`config.mk`:
```
export PLATFORM = ihp-sg13g2
export DESIGN_NAME = rgb_word_packer
export DESIGN_NICKNAME = d
export VERILOG_FILES = /design/src/rtl/rgb_word_packer.sv
export SDC_FILE = /design/constraint.sdc
export NUM_CORES = 1
export LEC_CHECK = 0
export BUFFER_PORTS_ARGS = -buffer_cell sg13g2_buf_2
export CORE_ASPECT_RATIO = 0.9
export CORE_UTILIZATION = 45
export CTS_CLUSTER_DIAMETER = 40
export DETAILED_ROUTE_END_ITERATION = 10
export PLACE_DENSITY = 0.69
export SYNTH_ARGS = -nofsm -noshare
export SYNTH_HDL_FRONTEND = slang
export SYNTH_SLANG_ARGS = --single-unit
```
`constraint.sdc`:
```
create_clock -name aclk -period 1.22 [get_ports aclk]
set_input_delay 0.122 -clock aclk [delete_from_list [all_inputs] [get_ports aclk]]
set_output_delay 0.122 -clock aclk [all_outputs]
set_load 0.02 [all_outputs]
```
`src/rtl/rgb_word_packer.sv`:
```
// rgb_word_packer
//   Packs a 24-bit RGB pixel stream into 32-bit AXI4-Stream words, four pixels
//   into three words with the pixel bytes contiguous, byte 0 in bits [7:0].
//   Start of frame is marked on tuser and end of line on tlast. A line that
//   ends part-way through a word is padded with PAD_BYTE and masked by tkeep.
//
// Ports
//   aclk, areset        clock and synchronous active-high reset
//   r, g, b             pixel bytes; the pixel is P = {r,g,b}
//   valid, sof, eol     pixel offered / first pixel of frame / last of line
//   in_stream_ready     packer takes the pixel on this edge
//   out_stream_*        registered AXI4-Stream output
//   sync_err            sticky: sof arrived in the middle of a pixel group
//   dbg_state           {in_flush, phase}
//
// Handshake: a pixel transfers on a rising edge where valid && in_stream_ready;
// a word transfers on a rising edge where out_stream_tvalid && out_stream_tready.
// Once tvalid is raised the word and its sideband stay unchanged until that
// transfer. in_stream_ready depends combinationally on out_stream_tready.

module rgb_word_packer #(
  parameter logic [7:0] PAD_BYTE = 8'h00
) (
  input  logic        aclk,
  input  logic        areset,
  input  logic [7:0]  r,
  input  logic [7:0]  g,
  input  logic [7:0]  b,
  input  logic        valid,
  input  logic        sof,
  input  logic        eol,
  output logic        in_stream_ready,
  output logic [31:0] out_stream_tdata,
  output logic [3:0]  out_stream_tkeep,
  output logic        out_stream_tlast,
  output logic        out_stream_tuser,
  output logic        out_stream_tvalid,
  input  logic        out_stream_tready,
  output logic        sync_err,
  output logic [2:0]  dbg_state
);

  typedef enum logic {ST_RUN = 1'b0, ST_FLUSH = 1'b1} state_t;

  state_t      r_state;
  logic [1:0]  r_phase;
  logic [23:0] r_hold;
  logic        r_tuser_pending;
  logic        r_sync_err;
  logic [31:0] r_tdata;
  logic [3:0]  r_tkeep;
  logic        r_tlast;
  logic        r_tuser;
  logic        r_tvalid;
  logic [31:0] r_flush_data;
  logic [3:0]  r_flush_keep;

  logic        w_out_free;
  logic        w_accept;
  logic [23:0] w_pixel;
  logic [1:0]  w_phase;
  logic [23:0] w_hold;
  logic        w_emit;
  logic [31:0] w_word;
  logic [3:0]  w_keep;
  logic        w_last;
  logic [1:0]  w_next_phase;
  logic [23:0] w_next_hold;
  logic        w_go_flush;
  logic [31:0] w_flush_data;
  logic [3:0]  w_flush_keep;

  assign w_out_free      = !r_tvalid || out_stream_tready;
  assign in_stream_ready = (r_state == ST_RUN) && w_out_free;
  assign w_accept        = valid && in_stream_ready;
  assign w_pixel         = {r, g, b};

  // sof restarts the group: the pixel is treated as P0 and leftovers are dropped.
  assign w_phase = sof ? 2'd0 : r_phase;
  assign w_hold  = sof ? 24'h0 : r_hold;

  always_comb begin
    w_emit       = 1'b1;
    w_word       = '0;
    w_keep       = 4'hF;
    w_last       = 1'b0;
    w_next_phase = 2'd0;
    w_next_hold  = '0;
    w_go_flush   = 1'b0;
    w_flush_data = '0;
    w_flush_keep = '0;
    case (w_phase)
      2'd0: begin
        if (eol) begin
          w_word = {PAD_BYTE, w_pixel};
          w_keep = 4'b0111;
          w_last = 1'b1;
        end else begin
          w_emit       = 1'b0;
          w_next_phase = 2'd1;
          w_next_hold  = w_pixel;
        end
      end
      2'd1: begin
        w_word = {w_pixel[7:0], w_hold[23:0]};
        if (eol) begin
          w_go_flush   = 1'b1;
          w_flush_data = {PAD_BYTE, PAD_BYTE, w_pixel[23:8]};
          w_flush_keep = 4'b0011;
        end else begin
          w_next_phase = 2'd2;
          w_next_hold  = {8'h00, w_pixel[23:8]};
        end
      end
      2'd2: begin
        w_word = {w_pixel[15:0], w_hold[15:0]};
        if (eol) begin
          w_go_flush   = 1'b1;
          w_flush_data = {PAD_BYTE, PAD_BYTE, PAD_BYTE, w_pixel[23:16]};
          w_flush_keep = 4'b0001;
        end else begin
          w_next_phase = 2'd3;
          w_next_hold  = {16'h0000, w_pixel[23:16]};
        end
      end
      default: begin
        w_word = {w_pixel, w_hold[7:0]};
        w_last = eol;
      end
    endcase
  end

  always_ff @(posedge aclk) begin
    if (areset) begin
      r_state         <= ST_RUN;
      r_phase         <= 2'd0;
      r_hold          <= '0;
      r_tuser_pending <= 1'b0;
      r_sync_err      <= 1'b0;
      r_tdata         <= '0;
      r_tkeep         <= '0;
      r_tlast         <= 1'b0;
      r_tuser         <= 1'b0;
      r_tvalid        <= 1'b0;
      r_flush_data    <= '0;
      r_flush_keep    <= '0;
    end else begin
      if (r_tvalid && out_stream_tready) begin
        r_tvalid <= 1'b0;
      end
      case (r_state)
        ST_RUN: begin
          if (w_accept) begin
            r_phase <= w_next_phase;
            r_hold  <= w_next_hold;
            if (sof && (r_phase != 2'd0)) begin
              r_sync_err <= 1'b1;
            end
            if (w_emit) begin
              r_tvalid        <= 1'b1;
              r_tdata         <= w_word;
              r_tkeep         <= w_keep;
              r_tlast         <= w_last;
              r_tuser         <= r_tuser_pending || sof;
              r_tuser_pending <= 1'b0;
            end else if (sof) begin
              r_tuser_pending <= 1'b1;
            end
            if (w_go_flush) begin
              r_state      <= ST_FLUSH;
              r_flush_data <= w_flush_data;
              r_flush_keep <= w_flush_keep;
            end
          end
        end
        ST_FLUSH: begin
          // The full word from the eol pixel occupies the output first.
          if (w_out_free) begin
            r_tvalid        <= 1'b1;
            r_tdata         <= r_flush_data;
            r_tkeep         <= r_flush_keep;
            r_tlast         <= 1'b1;
            r_tuser         <= r_tuser_pending;
            r_tuser_pending <= 1'b0;
            r_state         <= ST_RUN;
          end
        end
        default: r_state <= ST_RUN;
      endcase
    end
  end

  assign out_stream_tdata  = r_tdata;
  assign out_stream_tkeep  = r_tkeep;
  assign out_stream_tlast  = r_tlast;
  assign out_stream_tuser  = r_tuser;
  assign out_stream_tvalid = r_tvalid;
  assign sync_err          = r_sync_err;
  assign dbg_state         = {(r_state == ST_FLUSH), r_phase};

endmodule

```
==> results of run 1 <==
layer usage:
layer   global-route usage (%)  share of wire, %  vias to the layer above
Metal1                       -                 -                     2453
Metal2                    24.0                51                     2227
Metal5                       0                 0                        -
Metal3                    14.9                45                      186
Metal4                       0               4.3                        0
kinds of logic (layout without fill, tap and decap cells):
kind of cell | after synthesis | after routing | share of synthesized area (%)
compound gates | 149 | 149 | 17.7
xor+xnor | 1 | 1 | 0.164
mux | 10 | 10 | 2.05
buf+inv | 68 | 214 | 6.89
simple gates | 267 | 267 | 25.6
flops | 86 | 86 | 47.6
other cells | 1 | 86 | 0.0820
sequential cells by signal (all words and copies together), names as in the netlist:
register / flops
out_stream_tdata: 32
r_hold: 24
r_flush_data: 16
out_stream_tkeep: 4
r_flush_keep: 2
r_phase: 2
out_stream_tlast: 1
out_stream_tuser: 1
out_stream_tvalid: 1
r_state: 1
r_tuser_pending: 1
sync_err: 1
worst max-delay path by stage:
stage               slack, ns                                 to  cells past startpoint
floorplan                0.02  out_stream_tdata[30]$_SDFFE_PP0P_                      9
global placement         0.04  out_stream_tdata[27]$_SDFFE_PP0P_                      7
detailed placement      -0.08             r_hold[9]$_SDFFE_PP0P_                      7
CTS                    0.0003             r_hold[9]$_SDFFE_PP0P_                      7
global route            -0.03       r_flush_data[6]$_SDFFE_PP0P_                      7
finish                   0.04  out_stream_tdata[10]$_SDFFE_PP0P_                      6
tightest hold or removal path: stages:
cell and delay (ns):
buf_2 0.10, inv_1 0.04, o21ai_1 0.05
through the flow:
stage	setup TNS, ns	hold WS [ns]	power, mW
2_1_floorplan	0	0.232	4.39
3_3_place_gp	0	0.274	4.62
3_5_place_dp	-0.540	0.277	4.63
4_1_cts	0	0.0491	7.55
5_1_grt	-0.128	0.0311	7.79
6_report	0	0.0558	7.55
cell type report:
| type | count | area share (%) |
|---|---|---|
| sequential | 86 | 37.1 |
| multi-input combinational | 427 | 36.1 |
| timing repair buffer | 174 | 13.7 |
| clock buffer | 17 | 6.59 |
| tie | 86 | 5.49 |
| inverter | 13 | 0.638 |
| clock inverter | 10 | 0.478 |
power by group through the flow:
stage / Clock [mW] / Combinational [mW] / Sequential, mW
3_5_place_dp: 0 / 0.616 / 4.02
4_1_cts: 2.95 / 0.622 / 3.98
2_1_floorplan: 0 / 0.353 / 4.03
5_1_grt: 3.07 / 0.725 / 3.99
3_3_place_gp: 0 / 0.604 / 4.02
6_report: 2.91 / 0.658 / 3.98
repair_timing:
item	CTS	global route
gates cloned	0	0
resized for setup	2	25
endpoints found under the setup margin	8	52
setup buffers	0	9
pin swaps	0	3
cell usage in the layout (no fill, tap or decap), types with 2 or more instances in the layout:
cell	count
dfrbpq_2	2
and3_1	9
mux2_1	10
nor2b_2	3
nor2_1	69
nor3_2	2
buf_4	5
dfrbpq_1	84
buf_2	97
nand3b_1	3
or2_1	5
o21ai_1	28
nor4_2	5
nand2_1	86
and2_1	3
a221oi_1	23
nand2b_1	16
nor3_1	26
buf_8	6
a21o_1	10
inv_1	22
nand3_1	16
a21oi_2	6
buf_1	67
a22oi_1	20
buf_16	16
tiehi	86
nor4_1	3
or3_1	10
a21oi_1	62
nor2b_1	7
==> run_results.csv, run 1 <==
group,metric,value,unit
worst_hold_path,hp-start,"r[3]",
timing,fanout_violations,1,
synth,synth_seq_area_share,47.6,%
worst_setup_path,worst-path-max-fanout,7,
synth,yosys_warnings,1,
worst_setup_path,worst_r2r_startpoint,"r_phase[1]$_SDFFE_PP0P_",
timing,final_hold_viol_count,0,
worst_setup_path,critical_path.cell_chain,"buf_1 -> buf_1 -> nand3_1 -> a221oi_1 -> or3_1 -> a21oi_1",
finish,drive_gt1_share,18.0,%
global_route,grt_max_degree,17,
cts,tritoncts.num_buffers,17,
placed_design,port_buffers,73,
routing,drt_pass1_iterations,4,
timing,timing.final.setup_violations,0,
finish,fin_cells,813,
worst_setup_path,r2r_end,"out_stream_tdata[10]$_SDFFE_PP0P_",
global_route,antenna_found_initial,0,
timing,finalCriticalPeriod,1.18,ns
floorplan,area_of_the_die,30700,sq um
timing,worst_pin_slew,0.249,ns
worst_setup_path,worst_case_reg_to_reg_path_depth,6,
run,cap_violations,0,
worst_setup_path,crit_arrival,1.36,ns
placed_design,gp_congestion,0.506,
routing,detailed_route_vias_per_instance,5.99,
synth,post_synth_num_cell_types,33,
routing,count_of_antenna_violating_nets_left_after_detailed_routing,0,
pwr,peakVddDrop,18.6,mV
global_route,groute.usage.overall,9.47,%
pwr,power.net_switching,1.37,mW
worst_setup_path,critical_path.endpoint_type,"flip-flop",
worst_setup_path,critical_path.startpoint,"r_phase[1]$_SDFFE_PP0P_",
global_route,grt_pass1_vias,4795,
worst_setup_path,critical_path.most_common_cell,"buf_1",
synth,synth_top_cell_by_area,"dfrbpq_1",
routing,wirelength_metal2,10900,um
worst_hold_path,worst_hold_path_type,"input port to flip-flop",
cts,clk_sinks,86,
timing,portion_of_the_clock_cycle_consumed_by_the_worst_path_in_the_final_layout,96.7,%
status,outcome,"finished with violations",
pwr,combPwrFrac,8.7,%
cts,hold_buffers,0,
placed_design,detailed_place_hpwl,17000,um
worst_hold_path,timing.hold.worst_path_depth,3,
worst_setup_path,critical_path_max_stage_delay,0.22,ns
finish,multi_input_area,4100,sq um
synth,postSynthAreaPerCell,15.2,sq um
floorplan,num_rows,34,
synth,syn_area,8850,sq um
worst_setup_path,critical_path.top_delay_family,"buffers and inverters",
synth,netlist.area_leader.share,47.6,%
pwr,switching_portion_of_total_power,18.1,%
finish,syn_to_final_growth,28.5,%
worst_setup_path,cp_data_required_time,1.40,ns
worst_setup_path,r2r_setup_slack,0.04,ns
timing,final-max-slew-violation-count,0,
timing,timing.slew.headroom,90.1,%
routing,wl_per_cell,26.3,um
routing,wl_metal3,9540,um
cts,htreeDepth,4,
floorplan,io_pins,74,
cts,cts_root_buf,"buf_8",
routing,detailroute.via_count,4866,
synth,synth_flop_cell,"dfrbpq_1",
pwr,intPower,6.18,mW
worst_setup_path,critical_path_buf_inv_count,2,
placed_design,place.detailed.instances,777,
synth,syn_inst,582,
timing,maxClockFrequency,0.848,GHz
pwr,power.share.clock,38.5,%
synth,post_synth_main_area_contributors,"dfrbpq_1, nand2_1, a21oi_1",
floorplan,tapCellCount,0,
routing,routed-wl-metal4,930,um
finish,final_nets,835,
pwr,power.share.sequential,52.7,%
floorplan,core-area,18900,sq um
floorplan,die_w,183,um
worst_setup_path,critical_path.startpoint_type,"flip-flop",
finish,sequential_cell_area,4220,sq um
timing,finalWorstSetupSlack,0.0408,ns
routing,postRouteWirelength,21400,um
timing,final.setup_skew,0.0119,ns
worst_setup_path,critical_path_class,"flip-flop to flip-flop",
cts,ctsLongestPathBuffers,2,
placed_design,place_worst_setup_slack,-0.0807,ns
floorplan,initial_utilization,46.8,%
cts,path_clk_slew,0.03,ns
placed_design,placed_area,10400,sq um
worst_setup_path,critPathSlowestCell,"dfrbpq_2",
floorplan,die_height,168,um
global_route,grt_overflow,0,
worst_hold_path,min_delay_worst_endpoint,"r_flush_data[11]$_SDFFE_PP0P_",
synth,synth_common_cells,"dfrbpq_1, nand2_1, nor2_1",
finish,filler_cell_count,1017,
pwr,cellPowerDensity,664,nW/um^2
finish,final_design_instance_area_without_fill,11400,sq um
finish,diodes,0,
status,violations,"fanout limit",
cts,clock_latency_of_the_later_clocked_register_in_the_worst_skew_pair,0.30,ns
routing,drtIter0Drc,244,
synth,ys_ff_latch,86,
finish,utilization,60.1,%
global_route,wire_length_of_the_first_global_routing_pass,32900,um
routing,drc,0,
cts,tritoncts,"built",
pwr,total_leakage_power,536,nW
Note: power is estimated with default switching activity, not from simulation.
==> run 2, diff against run 1 <==
--- a/config.mk
+++ b/config.mk
@@ -6,10 +6,12 @@
 export NUM_CORES = 1
 export LEC_CHECK = 0
 export BUFFER_PORTS_ARGS = -buffer_cell sg13g2_buf_2
+export CAP_MARGIN = 5
 export CORE_ASPECT_RATIO = 0.9
 export CORE_UTILIZATION = 45
 export CTS_CLUSTER_DIAMETER = 40
 export DETAILED_ROUTE_END_ITERATION = 10
+export HOLD_SLACK_MARGIN = 0.15
 export PLACE_DENSITY = 0.69
 export SYNTH_ARGS = -nofsm -noshare
 export SYNTH_HDL_FRONTEND = slang
==> run 2 against run 1 <==
The run still ends with fanout limit unresolved. Global-route usage up 0.14 points. Die area unchanged. Register-to-register slack about the same. Sequential power about the same. Clock skew barely moved. Worst setup slack lost 0.0016 ns. Worst hold slack improved by 0.099 ns. Final cell count grew 3.2%. Total power grew 0.53%. Utilization is 2.3 points higher. Via count is 2.0% higher. Clock power hardly changed. Largest cell class unchanged.
==> run_results.csv, run 2 (synthesized netlist as in run 1, its figures left out) <==
group,metric,value,unit
placed_design,placed_area,10400,sq um
finish,diodes,0,
floorplan,die_height,168,um
finish,syn_to_final_growth,33.3,%
worst_hold_path,worst_hold_path_type,"input port to flip-flop",
status,violations,"fanout limit",
timing,portion_of_the_clock_cycle_consumed_by_the_worst_path_in_the_final_layout,96.8,%
routing,wl_metal3,9530,um
floorplan,die_w,183,um
finish,utilization,62.3,%
floorplan,num_rows,34,
finish,most-common-layout-cells,"buf_2, nand2_1, tiehi, dfrbpq_1, nor2_1",
floorplan,io_pins,74,
worst_setup_path,critical_path.startpoint_type,"input port",
routing,wl_per_cell,25.9,um
cts,tritoncts.num_buffers,17,
pwr,post-layout-total-power,7.59,mW
finish,largest_register_ff_count,32,
cts,clock_latency_of_the_later_clocked_register_in_the_worst_skew_pair,0.30,ns
cts,tritoncts,"built",
timing,worst_pin_slew,0.264,ns
placed_design,gp_congestion,0.506,
finish,drive_gt1_share,17.5,%
routing,wirelength_metal2,10800,um
floorplan,tapCellCount,0,
routing,postRouteWirelength,21700,um
pwr,total_leakage_power,521,nW
floorplan,area_of_the_die,30700,sq um
timing,final_hold_viol_count,0,
global_route,grt_overflow,0,
finish,final_nets,861,
finish,final_design_instance_area_without_fill,11800,sq um
placed_design,detailed_place_hpwl,17000,um
routing,drtIter0Drc,291,
placed_design,port_buffers,73,
cts,cts_root_buf,"buf_8",
pwr,peakVddDrop,18.6,mV
placed_design,place.detailed.instances,777,
global_route,grt_pass1_vias,4904,
worst_setup_path,critical_path_class,"input port to flip-flop",
routing,drc,0,
worst_setup_path,r2r_setup_slack,0.05,ns
worst_hold_path,hp-start,"out_stream_tready",
routing,detailroute.via_count,4962,
global_route,grt_max_degree,17,
worst_setup_path,cp_data_required_time,1.39,ns
timing,maxClockFrequency,0.847,GHz
global_route,antenna_found_initial,0,
worst_hold_path,min_delay_worst_endpoint,"r_state$_SDFF_PP0_",
timing,timing.final.setup_violations,0,
global_route,wire_length_of_the_first_global_routing_pass,33400,um
worst_setup_path,crit_arrival,1.35,ns
run,cap_violations,0,
worst_setup_path,worst_r2r_startpoint,"r_phase[0]$_SDFFE_PP0P_",
routing,detailed_route_vias_per_instance,5.91,
status,outcome,"finished with violations",
floorplan,core-area,18900,sq um
cts,clk_sinks,86,
worst_setup_path,worst_case_reg_to_reg_path_depth,7,
worst_hold_path,timing.hold.worst_path_depth,5,
finish,fin_cells,839,
worst_setup_path,r2r_end,"r_flush_data[5]$_SDFFE_PP0P_",
finish,mostFrequentLayoutCell,"buf_2",
global_route,groute.usage.overall,9.60,%
timing,fanout_violations,1,
routing,routed-wl-metal4,1370,um
routing,drt_pass1_iterations,4,
floorplan,initial_utilization,46.8,%
timing,final.setup_skew,0.0117,ns
routing,count_of_antenna_violating_nets_left_after_detailed_routing,0,
cts,path_clk_slew,0.03,ns
timing,timing.slew.headroom,89.5,%
cts,htreeDepth,4,
pwr,cellPowerDensity,643,nW/um^2
worst_setup_path,critical_path.endpoint_type,"flip-flop",
cts,ctsLongestPathBuffers,2,
timing,final-max-slew-violation-count,0,
worst_setup_path,worst-path-max-fanout,8,
timing,finalCriticalPeriod,1.18,ns
run 2: cell types whose count changed in the layout (fill, tap and decap cells not counted):
| cell | delta |
|---|---|
| dlygate4sd3_1 | +26 |
| buf_1 | -1 |
| buf_2 | +1 |
run 2: through the flow:
step | setup WS (ns) | setup TNS [ns] | hold WS [ns]
finish | 0.0392 | 0 | 0.154
global route | -0.0261 | -0.128 | 0.172
CTS | 0.000288 | 0 | 0.158
detailed placement | -0.0807 | -0.540 | 0.277
global placement | 0.0438 | 0 | 0.274
floorplan | 0.0240 | 0 | 0.232
run 2: worst max-delay path by stage:
stage | startpoint | end | slack, ns | cells past startpoint
after floorplan | r_phase[1]$_SDFFE_PP0P_ | out_stream_tdata[30]$_SDFFE_PP0P_ | 0.02 | 9
after global placement | sof | out_stream_tdata[27]$_SDFFE_PP0P_ | 0.04 | 7
after detailed placement | r_phase[1]$_SDFFE_PP0P_ | r_hold[9]$_SDFFE_PP0P_ | -0.08 | 7
after CTS | r_phase[1]$_SDFFE_PP0P_ | r_hold[9]$_SDFFE_PP0P_ | 0.0003 | 7
after global routing | r_phase[0]$_SDFFE_PP0P_ | r_flush_data[6]$_SDFFE_PP0P_ | -0.03 | 7
final | valid | r_flush_data[5]$_SDFFE_PP0P_ | 0.04 | 9
run 2: layer usage:
metal	up-vias	share of wire (%)	global-route usage (%)
Metal3	228	44	15.0
Metal1	2506	-	-
Metal5	-	0.11	0
Metal4	6	6.3	0
Metal2	2222	50	24.4
run 2: area by class of cell:
class / count / area [sq um]
clock buffer: 17 / 749
sequential: 86 / 4220
timing repair buffer: 200 / 1980
fill: 980 / 7130
inverter: 13 / 72.6
clock inverter: 10 / 54.4
multi-input combinational: 427 / 4100
tie: 86 / 624
run 2: repair_timing:
| action | CTS | global route |
|---|---|---|
| resized for setup | 2 | 26 |
| endpoints found under the hold margin | 38 | 0 |
| setup buffers | 0 | 9 |
| setup endpoints to repair | 8 | 52 |
| hold buffers | 26 | 0 |
| pin swaps | 0 | 3 |
| cloned | 0 | 0 |
run 2: critical path, stage by stage:
cell           delay [ns]
dlygate4sd3_1        0.35
buf_2                0.08
inv_1                0.07
nor3_2               0.18
buf_1                0.13
nand2_1              0.09
buf_1                0.17
nand2_1              0.08
a21oi_1              0.09
run 2: power breakdown:
group	internal (mW)	total, mW	switching, mW
Combinational	0.297	0.709	0.412
Clock	1.99	2.90	0.912
Sequential	3.95	3.98	0.0384
Total	6.23	7.59	1.36
==> run 3, diff against run 2 <==
--- a/config.mk
+++ b/config.mk
@@ -5,14 +5,14 @@
 export SDC_FILE = /design/constraint.sdc
 export NUM_CORES = 1
 export LEC_CHECK = 0
-export BUFFER_PORTS_ARGS = -buffer_cell sg13g2_buf_2
 export CAP_MARGIN = 5
 export CORE_ASPECT_RATIO = 0.9
 export CORE_UTILIZATION = 45
+export CTS_BUF_LIST = sg13g2_buf_8 sg13g2_buf_16
 export CTS_CLUSTER_DIAMETER = 40
 export DETAILED_ROUTE_END_ITERATION = 10
+export DONT_BUFFER_PORTS = 1
 export HOLD_SLACK_MARGIN = 0.15
-export PLACE_DENSITY = 0.69
 export SYNTH_ARGS = -nofsm -noshare
 export SYNTH_HDL_FRONTEND = slang
 export SYNTH_SLANG_ARGS = --single-unit
==> run 3 against run 2 <==
The flow finishes with violations (hold timing, fanout limit). Final cell count down 8.7%. Sequential cell count unchanged. Clock-buffer cell count unchanged. Via count down 4.0%. Sequential power up 1%. Die area unchanged. Maximum frequency down 0.64%. Register-to-register slack worse by 0.02 ns. Total power down 0.64%. Critical path type is now flip-flop to flip-flop. Largest power group unchanged.
==> run_results.csv, run 3 (synthesized netlist as in run 1, its figures left out) <==
group,metric,value,unit
global_route,groute.usage.overall,9.91,%
pwr,peakVddDrop,24.9,mV
finish,drive_gt1_share,9.53,%
timing,maxClockFrequency,0.842,GHz
finish,sequential_cell_area,4220,sq um
finish,utilization,59.4,%
floorplan,io_pins,74,
finish,filler_cell_count,992,
cts,htreeDepth,4,
global_route,antenna_found_initial,0,
floorplan,num_rows,34,
finish,syn_to_final_growth,27.0,%
floorplan,die_w,183,um
worst_setup_path,critical_path.endpoint_type,"flip-flop",
pwr,intPower,6.20,mW
finish,largest_register_ff_count,32,
timing,final-max-slew-violation-count,0,
worst_setup_path,critical_path.startpoint_type,"flip-flop",
finish,most-common-layout-cells,"tiehi, nand2_1, dfrbpq_1, nor2_1, a21oi_1",
routing,wl_per_cell,29.6,um
placed_design,gp_congestion,0.485,
routing,postRouteWirelength,22700,um
global_route,grt_use_metal3,16.5,%
worst_setup_path,critical_path_buf_inv_count,1,
status,violations,"hold timing, fanout limit",
pwr,switching_portion_of_total_power,17.8,%
timing,finalCriticalPeriod,1.19,ns
global_route,grt.metal2_usage,23.1,%
cts,tritoncts,"built",
global_route,gr-max-usage-layer,"Metal2",
status,outcome,"finished with violations",
placed_design,detailed_place_hpwl,16000,um
global_route,wire_length_of_the_first_global_routing_pass,33900,um
worst_hold_path,worst_hold_path_type,"input port to flip-flop",
timing,final.setup_skew,0.0168,ns
global_route,grtUsagemetal4,0.672,%
cts,ctsLongestPathBuffers,2,
worst_setup_path,crit_arrival,1.37,ns
timing,finalWorstSetupSlack,0.0316,ns
run,cap_violations,0,
routing,wirelength_metal2,10700,um
routing,count_of_antenna_violating_nets_left_after_detailed_routing,0,
worst_setup_path,worst_r2r_startpoint,"r_phase[1]$_SDFFE_PP0P_",
worst_setup_path,r2r_end,"out_stream_tvalid$_SDFF_PP0_",
pwr,total_leakage_power,550,nW
timing,fanout_violations,2,
worst_setup_path,critical_path.top_delay_family,"buffers and inverters",
timing,fin_hold_ws,-0.0100,ns
worst_hold_path,min_delay_worst_endpoint,"r_flush_data[2]$_SDFFE_PP0P_",
routing,drtIter0Drc,436,
floorplan,initial_utilization,46.8,%
floorplan,area_of_the_die,30700,sq um
timing,timing.slew.headroom,88.8,%
routing,detailroute.via_count,4765,
timing,final_hold_viol_count,1,
worst_setup_path,critical_path_max_stage_delay,0.37,ns
finish,diodes,0,
placed_design,port_buffers,0,
cts,clk_sinks,86,
routing,drc,0,
pwr,cellPowerDensity,671,nW/um^2
floorplan,die_height,168,um
routing,detailed_route_vias_per_instance,6.22,
global_route,grt_pass1_vias,4683,
routing,wl_metal3,10400,um
worst_setup_path,cp_data_required_time,1.40,ns
pwr,power.share.clock,38.6,%
cts,path_clk_slew,0.03,ns
worst_hold_path,timing.hold.worst_path_depth,3,
worst_setup_path,worstSetupPathDepth,5,
worst_setup_path,worst-path-max-fanout,7,
finish,mostFrequentLayoutCell,"tiehi",
worst_setup_path,critical_path_class,"flip-flop to flip-flop",
finish,final_nets,788,
worst_hold_path,hp-start,"sof",
cts,tritoncts.num_buffers,17,
pwr,power.share.sequential,53.3,%
cts,clock_latency_of_the_later_clocked_register_in_the_worst_skew_pair,0.31,ns
timing,worst_pin_slew,0.280,ns
global_route,grt_overflow,0,
timing,portion_of_the_clock_cycle_consumed_by_the_worst_path_in_the_final_layout,97.4,%
worst_setup_path,critPathSlowestCell,"dlygate4sd3_1",
finish,multi_input_area,4080,sq um
worst_setup_path,critical_path.cell_chain,"or2_2 -> a21oi_2 -> o21ai_1 -> nor2b_1 -> dlygate4sd3_1",
pwr,power.net_switching,1.34,mW
worst_setup_path,r2r_setup_slack,0.03,ns
cts,cts_root_buf,"buf_8",
routing,routed-wl-metal4,1480,um
global_route,grt_max_degree,63,
floorplan,core-area,18900,sq um
timing,timing.final.setup_violations,0,
floorplan,tapCellCount,0,
worst_setup_path,worst_case_reg_to_reg_path_depth,5,
routing,drt_pass1_iterations,4,
timing,setup-tns-final,0,ns
pwr,combPwrFrac,8.2,%
placed_design,place_worst_setup_slack,-0.0268,ns
==> run 3: changes by cell type in the layout (fill, tap and decap cells not counted), sizes merged <==
cell / change
buf: -81
dlygate4sd3: +8
==> run 3: layer usage <==
layer / vias to the layer above / share of wire, %
Metal2: 2154 / 47
Metal3: 241 / 46
Metal1: 2364 / -
Metal4: 6 / 6.5
Metal5: - / 0.10
==> run 3: how the worst max path moves through the flow <==
stage / from / to
finish: r_phase[1]$_SDFFE_PP0P_ / out_stream_tvalid$_SDFF_PP0_
detailed placement: r_phase[0]$_SDFFE_PP0P_ / r_hold[2]$_SDFFE_PP0P_
global placement: r_phase[0]$_SDFFE_PP0P_ / r_hold[2]$_SDFFE_PP0P_
global route: r_phase[1]$_SDFFE_PP0P_ / r_flush_data[1]$_SDFFE_PP0P_
floorplan: r_phase[1]$_SDFFE_PP0P_ / out_stream_tdata[30]$_SDFFE_PP0P_
CTS: r_phase[0]$_SDFFE_PP0P_ / r_hold[9]$_SDFFE_PP0P_
==> run 3: final cells by class <==
cell class                      instances  area share, %
Multi-Input combinational cell        427           36.3
Sequential cell                        86           37.5
Inverter                               13          0.645
Clock inverter                         10          0.484
Timing Repair Buffer                  127           12.9
Clock buffer                           17           6.66
Tie cell                               86           5.55
==> run 3: stage by stage <==
| stage | cell area [sq um] | power, mW | cells |
|---|---|---|---|
| floorplan | 9470 | 4.39 | 667 |
| global placement | 9600 | 4.48 | 692 |
| detailed placement | 9600 | 4.49 | 692 |
| CTS | 10900 | 7.50 | 747 |
| global route | 11200 | 7.78 | 766 |
| finish | 11200 | 7.54 | 766 |
==> run 3: timing repair <==
item                                    CTS  global route
hold endpoints to repair                 85            70
setup buffers                             2            10
endpoints found under the setup margin   15            62
pin swaps                                 1             9
resized for setup                         4            30
hold buffers                             26            10
==> run 3: power by group through the flow <==
| stage | sequential (mW) | combinational, mW | clock (mW) |
|---|---|---|---|
| 6_report | 4.02 | 0.616 | 2.91 |
| 5_1_grt | 4.02 | 0.672 | 3.08 |
| 4_1_cts | 4.02 | 0.523 | 2.96 |
| 3_5_place_dp | 4.05 | 0.433 | 0 |
| 3_3_place_gp | 4.05 | 0.426 | 0 |
| 2_1_floorplan | 4.03 | 0.353 | 0 |
==> run 3: tightest hold or removal path, cell delays in order <==
cell and delay [ns]:
a21oi_2 0.03, nand2_1 0.04, a21oi_1 0.05
